--- src/rtl/pipeline_hazard_ctrl_pkg.sv ---
// Shared pipeline control types: sequencer state encoding, register-zero
// constant and the bundle of per-stage stall/flush controls.
package pipeline_hazard_ctrl_pkg;

  typedef enum logic [1:0] {
    ST_RUN      = 2'd0,
    ST_MEM_WAIT = 2'd1,
    ST_HALT     = 2'd2
  } state_e;

  localparam logic [4:0] REG_ZERO = 5'd0;

  typedef struct packed {
    logic pc_write;
    logic if_id_stall;
    logic if_id_flush;
    logic id_ex_stall;
    logic id_ex_flush;
    logic ex_mem_stall;
    logic ex_mem_flush;
    logic mem_wb_stall;
    logic mem_wb_flush;
  } ctrl_t;

  localparam ctrl_t CTRL_NORMAL = '{pc_write: 1'b1, default: 1'b0};

  // Everything up to EX_MEM holds while MEM_WB takes a bubble.
  localparam ctrl_t CTRL_FREEZE = '{pc_write: 1'b0, if_id_stall: 1'b1, if_id_flush: 1'b0,
                                    id_ex_stall: 1'b1, id_ex_flush: 1'b0,
                                    ex_mem_stall: 1'b1, ex_mem_flush: 1'b0,
                                    mem_wb_stall: 1'b0, mem_wb_flush: 1'b1};

  localparam ctrl_t CTRL_RESET = '{pc_write: 1'b0, if_id_stall: 1'b0, if_id_flush: 1'b1,
                                   id_ex_stall: 1'b0, id_ex_flush: 1'b1,
                                   ex_mem_stall: 1'b0, ex_mem_flush: 1'b1,
                                   mem_wb_stall: 1'b0, mem_wb_flush: 1'b1};

  function automatic ctrl_t ctrl_run(input logic branch_taken, input logic load_use);
    ctrl_t c;
    c = CTRL_NORMAL;
    if (branch_taken) begin
      c.if_id_flush = 1'b1;
      c.id_ex_flush = 1'b1;
    end else if (load_use) begin
      c.pc_write    = 1'b0;
      c.if_id_stall = 1'b1;
      c.id_ex_flush = 1'b1;
    end else begin
      c = CTRL_NORMAL;
    end
    return c;
  endfunction

endpackage

--- src/rtl/pipeline_hazard_ctrl_hazard_detect.sv ---
// Load-use comparator: a load in EX whose destination feeds the instruction in ID.
module hazard_detect
  import pipeline_hazard_ctrl_pkg::*;
(
  input  logic       id_ex_memread_i,
  input  logic [4:0] id_ex_rt_i,
  input  logic [4:0] if_id_rs_i,
  input  logic [4:0] if_id_rt_i,
  output logic       load_use_o
);

  // $0 is hardwired, so a load targeting it never creates a dependency.
  assign load_use_o = id_ex_memread_i && (id_ex_rt_i != REG_ZERO) &&
                      ((id_ex_rt_i == if_id_rs_i) || (id_ex_rt_i == if_id_rt_i));

endmodule

--- src/rtl/pipeline_hazard_ctrl.sv ---
// Central stall/flush sequencer for the 5-stage pipeline: load-use bubbles,
// branch squash, data-memory wait with timeout, and debug halt/resume.
module pipeline_hazard_ctrl
  import pipeline_hazard_ctrl_pkg::*;
#(
  parameter int MEM_TIMEOUT = 16,
  parameter int CNT_W       = 16
) (
  input  logic             clk,
  input  logic             reset,
  input  logic             id_ex_memread,
  input  logic [4:0]       id_ex_rt,
  input  logic [4:0]       if_id_rs,
  input  logic [4:0]       if_id_rt,
  input  logic             branch_taken,
  input  logic             dmem_req,
  input  logic             dmem_ready,
  input  logic             halt_req,
  input  logic             resume,
  output logic             pc_write,
  output logic             if_id_stall,
  output logic             if_id_flush,
  output logic             id_ex_stall,
  output logic             id_ex_flush,
  output logic             ex_mem_stall,
  output logic             ex_mem_flush,
  output logic             mem_wb_stall,
  output logic             mem_wb_flush,
  output logic             halted,
  output logic             mem_timeout,
  output logic [CNT_W-1:0] stall_count
);

  localparam int                WAIT_W      = $clog2(MEM_TIMEOUT + 1);
  localparam logic [WAIT_W-1:0] WAIT_LIMIT  = WAIT_W'(MEM_TIMEOUT);
  localparam logic [CNT_W-1:0]  CNT_MAX     = {CNT_W{1'b1}};

  state_e             state_q, state_d;
  logic [WAIT_W-1:0]  wait_cnt_q, wait_cnt_d;
  logic               mem_timeout_q, mem_timeout_d;
  logic               halt_pending_q, halt_pending_d;
  logic [CNT_W-1:0]   stall_count_q, stall_count_d;
  ctrl_t              ctrl_s;
  logic               halted_s;
  logic               load_use_s;
  logic               mem_busy_s;
  logic               count_en_s;

  hazard_detect u_hazard_detect (
    .id_ex_memread_i (id_ex_memread),
    .id_ex_rt_i      (id_ex_rt),
    .if_id_rs_i      (if_id_rs),
    .if_id_rt_i      (if_id_rt),
    .load_use_o      (load_use_s)
  );

  assign mem_busy_s = dmem_req && !dmem_ready;

  // Sequencer state, wait counter, sticky timeout and stall counter registers.
  always_ff @(posedge clk) begin
    if (reset) begin
      state_q        <= ST_RUN;
      wait_cnt_q     <= {WAIT_W{1'b0}};
      mem_timeout_q  <= 1'b0;
      halt_pending_q <= 1'b0;
      stall_count_q  <= {CNT_W{1'b0}};
    end else begin
      state_q        <= state_d;
      wait_cnt_q     <= wait_cnt_d;
      mem_timeout_q  <= mem_timeout_d;
      halt_pending_q <= halt_pending_d;
      stall_count_q  <= stall_count_d;
    end
  end

  // Next-state and control decode; outputs act in the same cycle as their cause.
  always_comb begin
    state_d        = state_q;
    wait_cnt_d     = wait_cnt_q;
    mem_timeout_d  = mem_timeout_q;
    halt_pending_d = halt_pending_q;
    ctrl_s         = ctrl_run(branch_taken, load_use_s);
    halted_s       = 1'b0;
    if (reset) begin
      ctrl_s = CTRL_RESET;
    end else begin
      case (state_q)
        ST_RUN: begin
          if (mem_busy_s) begin
            ctrl_s     = CTRL_FREEZE;
            state_d    = ST_MEM_WAIT;
            wait_cnt_d = WAIT_W'(1);
          end else if (halt_req) begin
            state_d = ST_HALT;
          end else begin
            state_d = ST_RUN;
          end
        end
        ST_MEM_WAIT: begin
          if (halt_req) begin
            halt_pending_d = 1'b1;
          end else begin
            halt_pending_d = halt_pending_q;
          end
          // A ready in the timeout cycle still completes the access normally.
          if (dmem_ready) begin
            wait_cnt_d = {WAIT_W{1'b0}};
            state_d    = (halt_pending_q || halt_req) ? ST_HALT : ST_RUN;
          end else begin
            ctrl_s = CTRL_FREEZE;
            if (wait_cnt_q == WAIT_LIMIT) begin
              state_d       = ST_HALT;
              mem_timeout_d = 1'b1;
              wait_cnt_d    = {WAIT_W{1'b0}};
            end else begin
              wait_cnt_d = wait_cnt_q + WAIT_W'(1);
            end
          end
        end
        ST_HALT: begin
          ctrl_s   = CTRL_FREEZE;
          halted_s = 1'b1;
          if (resume && !mem_timeout_q && !halt_req) begin
            state_d        = ST_RUN;
            halt_pending_d = 1'b0;
          end else begin
            state_d = ST_HALT;
          end
        end
        default: begin
          ctrl_s     = CTRL_FREEZE;
          state_d    = ST_RUN;
          wait_cnt_d = {WAIT_W{1'b0}};
        end
      endcase
    end
  end

  // Saturating count of frozen-PC cycles, excluding debug halt time.
  always_comb begin
    count_en_s = !reset && !ctrl_s.pc_write &&
                 ((state_q == ST_RUN) || (state_q == ST_MEM_WAIT));
    if (count_en_s && (stall_count_q != CNT_MAX)) begin
      stall_count_d = stall_count_q + CNT_W'(1);
    end else begin
      stall_count_d = stall_count_q;
    end
  end

  assign pc_write     = ctrl_s.pc_write;
  assign if_id_stall  = ctrl_s.if_id_stall;
  assign if_id_flush  = ctrl_s.if_id_flush;
  assign id_ex_stall  = ctrl_s.id_ex_stall;
  assign id_ex_flush  = ctrl_s.id_ex_flush;
  assign ex_mem_stall = ctrl_s.ex_mem_stall;
  assign ex_mem_flush = ctrl_s.ex_mem_flush;
  assign mem_wb_stall = ctrl_s.mem_wb_stall;
  assign mem_wb_flush = ctrl_s.mem_wb_flush;
  assign halted       = halted_s;
  assign mem_timeout  = mem_timeout_q;
  assign stall_count  = stall_count_q;

endmodule

--- config.mk ---
export PLATFORM = asap7
export DESIGN_NAME = pipeline_hazard_ctrl
export DESIGN_NICKNAME = d
export VERILOG_FILES = /design/src/rtl/pipeline_hazard_ctrl_pkg.sv /design/src/rtl/pipeline_hazard_ctrl_hazard_detect.sv /design/src/rtl/pipeline_hazard_ctrl.sv
export SDC_FILE = /design/constraint.sdc
export NUM_CORES = 1
export LEC_CHECK = 0
export BUFFER_PORTS_ARGS = -buffer_cell BUFx2_ASAP7_75t_R
export CAP_MARGIN = 20
export CORE_MARGIN = 1
export CORE_UTILIZATION = 57
export CORNER = BC
export DETAILED_ROUTE_END_ITERATION = 10
export HOLD_SLACK_MARGIN = 5.0
export PLACE_DENSITY = 0.86
export SYNTH_ARGS = -nofsm -noshare
export SYNTH_HDL_FRONTEND = slang
export SYNTH_SLANG_ARGS = --single-unit
export TNS_END_PERCENT = 30
--- constraint.sdc ---
# times in ps, capacitances in fF
create_clock -name clk -period 450 [get_ports clk]
set_input_delay 90 -clock clk [delete_from_list [all_inputs] [get_ports clk]]
set_output_delay 90 -clock clk [all_outputs]
set_load 2 [all_outputs]
==> After elaboration in Yosys (flattened, before gate mapping) <==
Cells that the tools add are included.
{ "classes": {"n_mul": 0, "reduce_logical": 22, "shift": 0, "mux": 25, "eq_ne": 10, "bitwise_logic": 2, "add_sub_neg": 2, "div": 0, "magnitude_cmp": 0} }
{ "op_table": {"columns": ["op", "count"], "rows": [
  ["$mux W9", 3],
  ["$pmux W9 S2", 1],
  ["$add A16 B1 Y16 const B", 1],
  ["$mux W2", 8],
  ["$ne A16 B16 Y1 const B", 1],
  ["$mux W5", 3],
  ["$pmux W5 S3", 1],
  ["$eq A5 B5 Y1", 2],
  ["$logic_and A1 B1 Y1", 8],
  ["$mux W1", 7],
  ["$ne A2 B2 Y1 const B", 3],
  ["$pmux W2 S3", 1],
  ["$reduce_and A3 Y1", 2],
  ["$add A5 B1 Y5 const B", 1],
  ["$eq A5 B5 Y1 const B", 1],
  ["$logic_not A1 Y1", 5],
  ["$reduce_bool A5 Y1", 1],
  ["$logic_or A1 B1 Y1", 3],
  ["$ne A3 B3 Y1 const B", 1],
  ["$eq A2 B1 Y1 const B", 1],
  ["$eq A2 B2 Y1 const B", 1],
  ["$logic_not A2 Y1", 1],
  ["$not A1 Y1", 2],
  ["$pmux W1 S2", 1],
  ["other kinds (2)", 2]
]} }
{ "word_totals": {"rom_bits": 0, "reg_bits": 25, "latch_bits": 0, "memories": 0, "mem_bits_rw": 0} }

==> Logic depth before layout (Yosys ltp) <==
Gate-level depths: netlist of run 1.
{ "depth": {"depth_word": 12, "mapped_depth": 7, "mapped_depth_nobuf": 7} }

==> By module <==
Synthesis of run 1 repeated with hierarchy kept, for this count alone.
{ "hier_totals": {"hier_cells": 207, "area_unflattened_um2": 25.544} }
{ "modules_own_cells": {"columns": ["module", "seq_area_each_um2", "cells_each", "n_inst", "area_per_inst_um2"], "rows": [
  ["pipeline_hazard_ctrl", 7.290, 193, 1, 23.415],
  ["hazard_detect", 0.000, 14, 1, 2.129]
]} }

==> Worst setup path after synthesis of run 1 <==
Ideal clock, no wire load.
{ "synth_timing": {"path_type": "in2out", "from": "input if_id_rs[4]", "to": "output id_ex_flush", "path_stages": 5, "slack_ps": 170.0, "t_arrival_ps": 190.0, "t_required_ps": 360.0, "path_cell_list": "XOR2x2 -> OR5x1 -> NAND2x1 -> AO21x1 -> AO21x1"} }
{ "synth_between": {"elab_chain_cells": 8} }
{ "synth_lines": {"columns": ["item", "line_no", "text"], "rows": [
  ["from (decl)", "pipeline_hazard_ctrl.sv:13", "input logic [4:0] if_id_rs,"],
  ["$eq A5 B5 Y1 *", "pipeline_hazard_ctrl_hazard_detect.sv:14", "((id_ex_rt_i == if_id_rs_i) || (id_ex_rt_i == if_id_rt_i));"],
  ["$logic_or A1 B1 Y1 *", "pipeline_hazard_ctrl_hazard_detect.sv:14", null],
  ["$logic_and A1 B1 Y1 *", "pipeline_hazard_ctrl_hazard_detect.sv:13", "assign load_use_o = id_ex_memread_i && (id_ex_rt_i != REG_ZERO) &&"],
  ["$mux W1 *", "pipeline_hazard_ctrl_pkg.sv:44", "end else if (load_use) begin"],
  ["$mux W1 *", "pipeline_hazard_ctrl_pkg.sv:41", "if (branch_taken) begin"],
  ["$mux W9, on equally long branches", "pipeline_hazard_ctrl.sv:106, pipeline_hazard_ctrl.sv:89", null],
  ["$pmux W9 S2 *", "pipeline_hazard_ctrl.sv:87", "case (state_q)"],
  ["$mux W9 *", "pipeline_hazard_ctrl.sv:84", "if (reset) begin"],
  ["to (decl)", "pipeline_hazard_ctrl.sv:24", "output logic id_ex_flush,"]
]} }
Every way passes the cells marked *; elsewhere a longest branch is shown, timed or not.

==> Final worst setup path of run 1 <==
{ "layout_timing": {"from": "input id_ex_rt[1]", "to": "output if_id_stall"} }
{ "layout_between": {"elab_chain_cells": 8} }
{ "layout_lines": {"columns": ["item", "line_no", "text"], "rows": [
  ["from (decl)", "pipeline_hazard_ctrl.sv:12", "input logic [4:0] id_ex_rt,"],
  ["$eq A5 B5 Y1 or $reduce_bool A5 Y1 (tied branches)", "pipeline_hazard_ctrl_hazard_detect.sv:14, pipeline_hazard_ctrl_hazard_detect.sv:13", null],
  ["$logic_or A1 B1 Y1 or $logic_and A1 B1 Y1 (tied branches)", "pipeline_hazard_ctrl_hazard_detect.sv:14, pipeline_hazard_ctrl_hazard_detect.sv:13", null],
  ["$logic_and A1 B1 Y1 *", "pipeline_hazard_ctrl_hazard_detect.sv:13", null],
  ["$mux W2 *", "pipeline_hazard_ctrl_pkg.sv:44", null],
  ["$mux W2 *", "pipeline_hazard_ctrl_pkg.sv:41", null],
  ["$mux W9, on equally long branches", "pipeline_hazard_ctrl.sv:106, pipeline_hazard_ctrl.sv:89", null],
  ["$pmux W9 S2 *", "pipeline_hazard_ctrl.sv:87", null],
  ["$mux W9 *", "pipeline_hazard_ctrl.sv:84", null],
  ["to (decl)", "pipeline_hazard_ctrl.sv:21", "output logic if_id_stall,"]
]} }
Marked as above.

==> flow_metrics.tcl, run 1 <==
set metrics [dict create \
    layout_commonest_cell "BUFx2" \
    gp_congestion 0.542 \
    worstHoldStart "stall_count[15]" \
    r2r_setup_slack_ps 203 \
    cp_max_fo 11 \
    arrival_ps 255 \
    drv_cap 0 \
    ant_nets 0 \
    critPathSlowestCell "OR5x1" \
    status "finished clean" \
    yosysSeqAreaShare 0.311 \
    ios 50 \
    p_leak_nw 17.4 \
    wl_m2_um 162 \
    clkPwrFrac 0.227 \
    sw_frac_of_total 0.295 \
    avgViaCountPerCell 6.33 \
    vias 1778 \
    fin_area_um2 27.8 \
    grt_pass1_wl_um 695 \
    r2r-end "stall_count[4]" \
    hold_path_class "register to register" \
    critical_path_required_ps 360 \
    fillers 208 \
    synth_comb_area_leader "simple AND/OR/NAND/NOR gates" \
    finClkSkew_ps 3.26 \
    die_w_um 8.41 \
    clkSlewWorstSetupHoldPaths_ps 31 \
    netlist_instances 192 \
    cp-start-kind "input port" \
    setup_tns_ps 0 \
    slew_violations 0 \
    worstMarginPinSlew_ps 59.3 \
    path_class "input port to output pin" \
    p_seq_frac 0.540 \
    hold_path_end "stall_count[15]" \
    synthXorXnorAreaFrac 0.0753 \
    grt_start_max_net_pins 20 \
    nets 259 \
    reg2reg_depth 6 \
    async_flop_share 0 \
    diodes 0 \
    yosysWarnings 1 \
    clk_latency_ps 37 \
    rr_startpoint "stall_count[0]" \
    area_growth_pct 18.6 \
    ys_types 30 \
    h-tree-depth 1 \
    fin_crit_sh 0.767 \
    min_path_cells 1 \
    portBuffers 48 \
    pre_cts_ws_ps 106 \
    die_area_um2 70.7 \
    cts-resized-gates 0 \
    clock_sinks 25 \
    synth_flop_cell "DFFHQNx1" \
    place_area_um2 27.5 \
    cts_tree "done" \
    fin_ws_ps 105 \
    wl_m3_um 190 \
    grt.overflow.total 0 \
    postCtsSetupBuffers 0 \
    drtIter0Drc 27 \
    cpMostUsedCell "BUFx2" \
    start_util 0.592 \
    rsz0062_at_grt "false" \
    fp.dieH_um 8.41 \
    final_cell_count_no_fill 281 \
    fmax_ghz 2.90 \
    drive_above_1_share 0.417 \
    root_buffer "BUFx2" \
    postSynthAreaPerCell_um2 0.122 \
    finalHoldViolCount 0 \
    syn-cell-area_um2 23.4 \
    wl_per_cell_um 1.48 \
    postCtsHoldBufs 0 \
    wl_m4_um 53 \
    wl_um 417 \
    synthSimpleGateAreaFrac 0.301 \
    power.net_switching_uw 48.6 \
    ir_drop_uv 2060 \
    synth_compound_area_frac 0.221 \
    yosys.area_share.adder 0 \
    cts_buffers 3 \
    remaining_drc_errors 0 \
    hold_slack_ps 40.2 \
    max_slew_margin 0.815 \
    syn-num-nets 215 \
    final_cell_mix "BUFx2, INVx1, DFFHQNx1, AO21x1" \
    comb_power_share 0.233 \
    grt_use_total 0.0760 \
    end_kind "output pin" \
    crit_chain "BUFx2, XOR2x2, OR5x1, AOI211x1, NOR2x1, INVx1, BUFx2" \
    critPathMaxStageDelay_ps 38 \
    dp_hpwl_um 349 \
    first_pass_iters 3 \
    clockBufferDepth 2 \
    powerDensity_mw_per_mm2 5940 \
    ys_ff_latch 25 \
    p_int_uw 116 \
    setup_violations 0 \
    place_inst 277 \
    min_period_ps 345 \
    coreArea_um2 39.6 \
    rows 23 \
    grt_pass1_vias 1658 \
]
## worst max-delay path by stage
stage | slack (ps) | end | startpoint
final | 105 | if_id_stall | id_ex_rt[1]
after CTS | 106 | if_id_stall | id_ex_rt[1]
after global routing | 97 | if_id_stall | id_ex_rt[1]
after floorplan | 170 | id_ex_flush | if_id_rs[4]
after global placement | 110 | if_id_stall | id_ex_rt[4]
after detailed placement | 106 | if_id_stall | id_ex_rt[1]
## routing by layer
layer	part of all wire	GRT usage	vias to the layer above
M2	0.39	0.163	913
M6	0	0	0
M3	0.46	0.148	102
M7	0	0	-
M4	0.13	0.0426	17
M5	0.024	0.0183	0
M1	-	-	746
## metrics by stage
step                      power [mW]   util
final                          0.165  0.702
after floorplan                0.122      -
after CTS                      0.166  0.702
after global routing           0.169  0.702
after global placement         0.131  0.694
after detailed placement       0.131  0.694
## synth_stat cells (5+ instances only)
| cell type | count | area (um^2) |
|---|---|---|
| AND3x2 | 7 | 0.714 |
| NOR2x1 | 8 | 0.700 |
| AOI21x1 | 7 | 0.816 |
| XOR2x2 | 10 | 1.60 |
| OR4x1 | 6 | 0.612 |
| NAND2x1 | 9 | 0.787 |
| AND3x1 | 10 | 0.875 |
| DFFHQNx1 | 25 | 7.29 |
| BUFx2 | 8 | 0.583 |
| INVx1 | 28 | 1.22 |
| OAI21x1 | 8 | 0.933 |
| OA21x2 | 6 | 0.612 |
| OR3x1 | 10 | 0.875 |
| AO21x1 | 15 | 1.31 |
| OR4x2 | 5 | 0.583 |
## registers in the layout, indices dropped and copies added (netlist names)
name and flops:
stall_count 16, mem_timeout 1, halt_pending_q 1, wait_cnt_q 5
state_q 2
## critical path, delay by kind of cell
family,cells,cell delay [ps]
AO/OA/AOI/OAI,1,17
XOR/XNOR,1,19
AND/OR/NAND/NOR,2,70
buffers and inverters,3,58
## power groups by stage
stage	combinational [mW]	clock, mW	sequential [mW]
finish	0.0385	0.0374	0.0890
global route	0.0402	0.0398	0.0893
CTS	0.0387	0.0381	0.0891
detailed placement	0.0386	0	0.0924
global placement	0.0383	0	0.0923
floorplan	0.0309	0	0.0913
## final cells by class
cell class / instances / area (um^2) / share of cell area
Sequential cell: 25 / 7.29 / 0.263
Clock buffer: 4 / 0.292 / 0.0105
Tap cell: 46 / 1.34 / 0.0483
Inverter: 28 / 1.22 / 0.0441
Multi-Input combinational cell: 128 / 14.0 / 0.504
Tie cell: 1 / 0.0437 / 0.00158
Timing Repair Buffer: 49 / 3.59 / 0.129
## kinds of logic after synthesis
family | after synthesis
AOI/OAI and AO/OA | 45
and+or+nand+nor | 72
buffers and inverters | 38
other | 1
DFF | 25
xor gates and xnor gates | 11
Power figures use the tool's default switching activity.
==> run 2, diff against run 1 <==
--- a/config.mk
+++ b/config.mk
@@ -8,11 +8,11 @@
 export BUFFER_PORTS_ARGS = -buffer_cell BUFx2_ASAP7_75t_R
 export CAP_MARGIN = 20
 export CORE_MARGIN = 1
-export CORE_UTILIZATION = 57
+export CORE_UTILIZATION = 48
 export CORNER = BC
 export DETAILED_ROUTE_END_ITERATION = 10
 export HOLD_SLACK_MARGIN = 5.0
-export PLACE_DENSITY = 0.86
+export PLACE_DENSITY = 0.78
 export SYNTH_ARGS = -nofsm -noshare
 export SYNTH_HDL_FRONTEND = slang
 export SYNTH_SLANG_ARGS = --single-unit
==> constraint.sdc (replaced) <==
# times in ps, capacitances in fF
create_clock -name clk -period 280 [get_ports clk]
set_input_delay 56 -clock clk [delete_from_list [all_inputs] [get_ports clk]]
set_output_delay 56 -clock clk [all_outputs]
set_load 2 [all_outputs]
==> flow_metrics.tcl, run 2 (synthesis results as in run 1) <==
set metrics [dict create \
    layout_commonest_cell "BUFx2" \
    cts_tree "done" \
    cts_buffers 3 \
    ir_drop_uv 4240 \
    powerDensity_mw_per_mm2 11000 \
    nets 261 \
    fmax_ghz 4.04 \
    portBuffers 48 \
    slew_violations 0 \
    final_cell_mix "BUFx2, INVx1, DFFHQNx1, AO21x1" \
    drive_above_1_share 0.422 \
    r2r-end "stall_count[4]" \
    largest_register_ff_count 16 \
    reg2reg_depth 6 \
    dp_hpwl_um 340 \
    remaining_drc_errors 0 \
    worstMarginPinSlew_ps 54.1 \
    postCtsSetupBuffers 0 \
    clk_latency_ps 39 \
    clockBufferDepth 2 \
    hold_slack_ps 35.3 \
    grt.overflow.total 0 \
    path_class "register to output pin" \
    drtIter0Drc 40 \
    critical_path_required_ps 224 \
    clock_sinks 25 \
    grt_use_total 0.0675 \
    wl_m4_um 54 \
    first_pass_iters 2 \
    pre_cts_ws_ps 34.8 \
    final_util 0.609 \
    coreArea_um2 46.7 \
    hold_path_end "stall_count[15]" \
    ios 50 \
    max_slew_margin 0.831 \
    diodes 0 \
    ant_nets 0 \
    cp-start-kind "register" \
    clkSlewWorstSetupHoldPaths_ps 35 \
    hold_path_class "input port to register" \
    area_growth_pct 21.4 \
    status "finished clean" \
    finClkSkew_ps 4.58 \
    h-tree-depth 1 \
    fin_crit_sh 0.884 \
    rsz0062_at_grt "false" \
    grt_pass1_wl_um 705 \
    p_leak_nw 18.0 \
    drv_cap 0 \
    fillers 269 \
    wl_m3_um 189 \
    wl_m2_um 159 \
    min_path_cells 2 \
    cts-resized-gates 0 \
    rr_startpoint "stall_count[0]" \
    wl_um 419 \
    setup_violations 0 \
    end_kind "output pin" \
    cp_max_fo 7 \
    wl_per_cell_um 1.46 \
    finalHoldViolCount 0 \
    postCtsHoldBufs 0 \
    grt_start_max_net_pins 19 \
    arrival_ps 191 \
    fp.dieH_um 8.98 \
    fin_ws_ps 32.6 \
    die_w_um 8.98 \
    min_period_ps 247 \
    r2r_setup_slack_ps 35 \
    setup_tns_ps 0 \
    rows 25 \
    die_area_um2 80.7 \
    vias 1776 \
    gp_congestion 0.521 \
    worstHoldStart "reset" \
    root_buffer "BUFx2" \
    start_util 0.502 \
    avgViaCountPerCell 6.19 \
    grt_pass1_vias 1713 \
]
-- run 2: cell count changes in the layout (fill, tap and decap cells not counted) --
cell,previous run,this run
BUFx3,1,3
BUFx24,0,1
BUFx2,52,51
-- run 2: per-layer routing --
layer,part of all wire,global-route usage
M7,0,0
M4,0.13,0.0393
M6,0,0
M5,0.038,0.0192
M3,0.45,0.124
M2,0.38,0.147
-- run 2: how the worst max path moves through the flow --
stage                        start              to  slack, ps
finish                  state_q[0]     if_id_stall         33
global route            state_q[0]     if_id_stall         22
global placement       id_ex_rt[4]     if_id_stall         36
detailed placement     id_ex_rt[4]     if_id_stall         35
floorplan           stall_count[0]  stall_count[8]         51
CTS                     state_q[0]     if_id_stall         31
-- run 2: critical path, stage by stage, from the launching register on --
cell	delay [ps]
DFFHQNx1	57
AO21x1	30
AOI21x1	18
NOR2x1	15
INVx1	14
BUFx2	18
-- run 2: per-stage QoR --
stage	cells	area [um^2]	power, mW
finish	287	28.4	0.313
global route	287	28.4	0.322
CTS	287	28.4	0.316
detailed placement	283	27.8	0.212
global placement	283	27.8	0.211
floorplan	192	23.4	0.196
-- run 2: layout make-up --
class	instances	area (um^2)	area share
clock buffers	4	0.656	0.0231
inverters	28	1.22	0.0431
multi-input cells	128	14.0	0.492
flip-flops and latches	25	7.29	0.257
well taps	50	1.46	0.0513
tie cells	1	0.0437	0.00154
repair buffers	51	3.76	0.132
-- run 2: power by group --
group          switching, mW  leakage [nW]  internal [mW]  total [mW]
registers            0.00527          4.11          0.138       0.143
clock network         0.0450         0.587         0.0623       0.107
logic                 0.0318          13.3         0.0310      0.0629
==> run 3, diff against run 2 <==
--- a/config.mk
+++ b/config.mk
@@ -5,15 +5,18 @@
 export SDC_FILE = /design/constraint.sdc
 export NUM_CORES = 1
 export LEC_CHECK = 0
+export ABC_CLOCK_PERIOD_IN_PS = 280
 export BUFFER_PORTS_ARGS = -buffer_cell BUFx2_ASAP7_75t_R
 export CAP_MARGIN = 20
 export CORE_MARGIN = 1
-export CORE_UTILIZATION = 48
+export CORE_UTILIZATION = 49
 export CORNER = BC
 export DETAILED_ROUTE_END_ITERATION = 10
 export HOLD_SLACK_MARGIN = 5.0
 export PLACE_DENSITY = 0.78
 export SYNTH_ARGS = -nofsm -noshare
 export SYNTH_HDL_FRONTEND = slang
+export SYNTH_HIERARCHICAL = 1
+export SYNTH_MINIMUM_KEEP_SIZE = 0
 export SYNTH_SLANG_ARGS = --single-unit
 export TNS_END_PERCENT = 30
==> flow_metrics.tcl, run 3 <==
set metrics [dict create \
    yosysSeqAreaShare 0.285 \
    cp_max_fo 3 \
    avgViaCountPerCell 6.32 \
    largest_register_ff_count 16 \
    cts_buffers 3 \
    start_util 0.507 \
    grt.overflow.total 0 \
    netlist_instances 207 \
    finClkSkew_ps 4.82 \
    status "finished clean" \
    grt_pass1_wl_um 814 \
    cts-resized-gates 0 \
    grt_pass1_vias 1925 \
    grt_use_total 0.0710 \
    postCtsSetupBuffers 0 \
    clkPwrFrac 0.292 \
    hold_path_class "register to register" \
    ir_drop_uv 2540 \
    setup_violations 0 \
    fmax_ghz 3.94 \
    power.net_switching_uw 75.2 \
    min_period_ps 254 \
    drive_above_1_share 0.414 \
    wl_um 474 \
    final_cell_mix "BUFx2, INVx1, DFFHQNx1, NOR2x1, OR3x1" \
    dp_hpwl_um 373 \
    end_kind "output pin" \
    clk_latency_ps 39 \
    ant_nets 0 \
    remaining_drc_errors 0 \
    grt_start_max_net_pins 18 \
    first_pass_iters 3 \
    slew_violations 0 \
    die_area_um2 85.0 \
    setup_tns_ps 0 \
    multi_input_area_um2 15.6 \
    h-tree-depth 1 \
    p_leak_nw 18.9 \
    worstMarginPinSlew_ps 62.3 \
    ys_types 34 \
    clockBufferDepth 2 \
    fillers 302 \
    yosysWarnings 33 \
    path_class "input port to output pin" \
    synth_flop_cell "DFFHQNx1" \
    synth_area_leaders "DFFHQNx1, INVx1, XNOR2x2" \
    synth_most_common_cell "INVx1" \
    sw_frac_of_total 0.268 \
    syn-cell-area_um2 25.5 \
    die_w_um 9.22 \
    postSynthAreaPerCell_um2 0.123 \
    comb_power_share 0.207 \
    critical_path_required_ps 224 \
    cts_tree "done" \
    wl_per_cell_um 1.57 \
    synth_largest_area_cell "DFFHQNx1" \
    clkSlewWorstSetupHoldPaths_ps 34 \
    syn-num-nets 230 \
    area_growth_pct 18.2 \
    vias 1901 \
    postCtsHoldBufs 0 \
    portBuffers 48 \
    ys_ff_latch 25 \
    arrival_ps 198 \
    rsz0062_at_grt "false" \
    max_slew_margin 0.805 \
    ios 50 \
    cp-start-kind "input port" \
    powerDensity_mw_per_mm2 9290 \
    p_int_uw 205 \
    layout_commonest_cell "BUFx2" \
    fin_crit_sh 0.907 \
    root_buffer "BUFx2" \
    ys_top_cells_by_count "INVx1, DFFHQNx1, BUFx2, NOR2x1, OR3x1" \
    p_seq_frac 0.501 \
    seq_area_um2 7.29 \
    place_inst 297 \
    synth_top_area_share 0.285 \
    drtIter0Drc 29 \
    async_flop_share 0 \
    fp.dieH_um 9.22 \
    final_cell_count_no_fill 301 \
    clock_sinks 25 \
    nets 273 \
    drv_cap 0 \
    coreArea_um2 50.4 \
    finalHoldViolCount 0 \
    diodes 0 \
    gp_congestion 0.532 \
    rows 26 \
]
[run 3: cell types whose count changed after synthesis, moves of 5 or more]
cell     delta
AND3x2      -6
AND5x1      +8
OAI21x1     -5
XNOR2x2     +7
INVx1       +5
XOR2x2     -10
[run 3: area by class of cell]
cell class / instances / share of cell area
multi-input cells: 135 / 0.518
flip-flops and latches: 25 / 0.241
repair buffers: 51 / 0.127
well taps: 52 / 0.0502
inverters: 33 / 0.0478
clock buffers: 4 / 0.0150
tie cells: 1 / 0.00145
[run 3: metal layers]
| layer | vias up | wire length [um] | track usage |
|---|---|---|---|
| M5 | 0 | 32 | 0.0303 |
| M4 | 43 | 30 | 0.0233 |
| M1 | 793 | - | - |
| M7 | - | 0 | 0 |
| M3 | 88 | 232 | 0.140 |
| M2 | 977 | 179 | 0.152 |
| M6 | 0 | 0 | 0 |
[run 3: cell families (layout without fill, tap and decap cells)]
family | count (synthesis) | in the layout | share of synthesized area
DFF | 25 | 25 | 0.285
and+or+nand+nor | 82 | 82 | 0.330
buffers and inverters | 46 | 88 | 0.101
xor gates and xnor gates | 12 | 12 | 0.0776
other | 1 | 1 | 0.00171
AOI/OAI and AO/OA | 41 | 41 | 0.204
[run 3: metrics by stage]
| stage | total power [mW] | setup slack [ps] | utilization | area (um^2) | hold slack, ps |
|---|---|---|---|---|---|
| after global placement | 0.204 | 22.7 | 0.590 | 29.7 | 39.1 |
| after global routing | 0.287 | 23.4 | 0.599 | 30.2 | 42.5 |
| after floorplan | 0.188 | 33.6 | - | 25.5 | 37.3 |
| after detailed placement | 0.204 | 20.5 | 0.590 | 29.7 | 39.8 |
| after CTS | 0.282 | 26.2 | 0.599 | 30.2 | 41.0 |
| final | 0.281 | 26.0 | 0.599 | 30.2 | 41.0 |
[run 3: path summary, 6_finish.rpt]
path / cells after the start / slack (ps) / to / startpoint
worst max register to register: 5 / 45 / stall_count[13] / stall_count[7]
worst max-delay path: 7 / 26 / id_ex_flush / id_ex_rt[3]
worst min-delay path: 1 / 41 / stall_count[4] / stall_count[4]
worst min register to register: 1 / 41 / stall_count[4] / stall_count[4]
[run 3: power groups by stage]
stage / sequential [mW] / clock (mW) / combinational, mW
after global routing: 0.141 / 0.0854 / 0.0609
final: 0.141 / 0.0818 / 0.0582
after CTS: 0.141 / 0.0827 / 0.0585
after floorplan: 0.144 / 0 / 0.0441
after detailed placement: 0.146 / 0 / 0.0582
after global placement: 0.146 / 0 / 0.0580
[run 3: critical path, stage by stage]
cell     delay [ps]
BUFx2            14
XNOR2x2          25
AND5x1           17
OA211x2          23
OA211x2          26
OR3x1            20
BUFx2            16
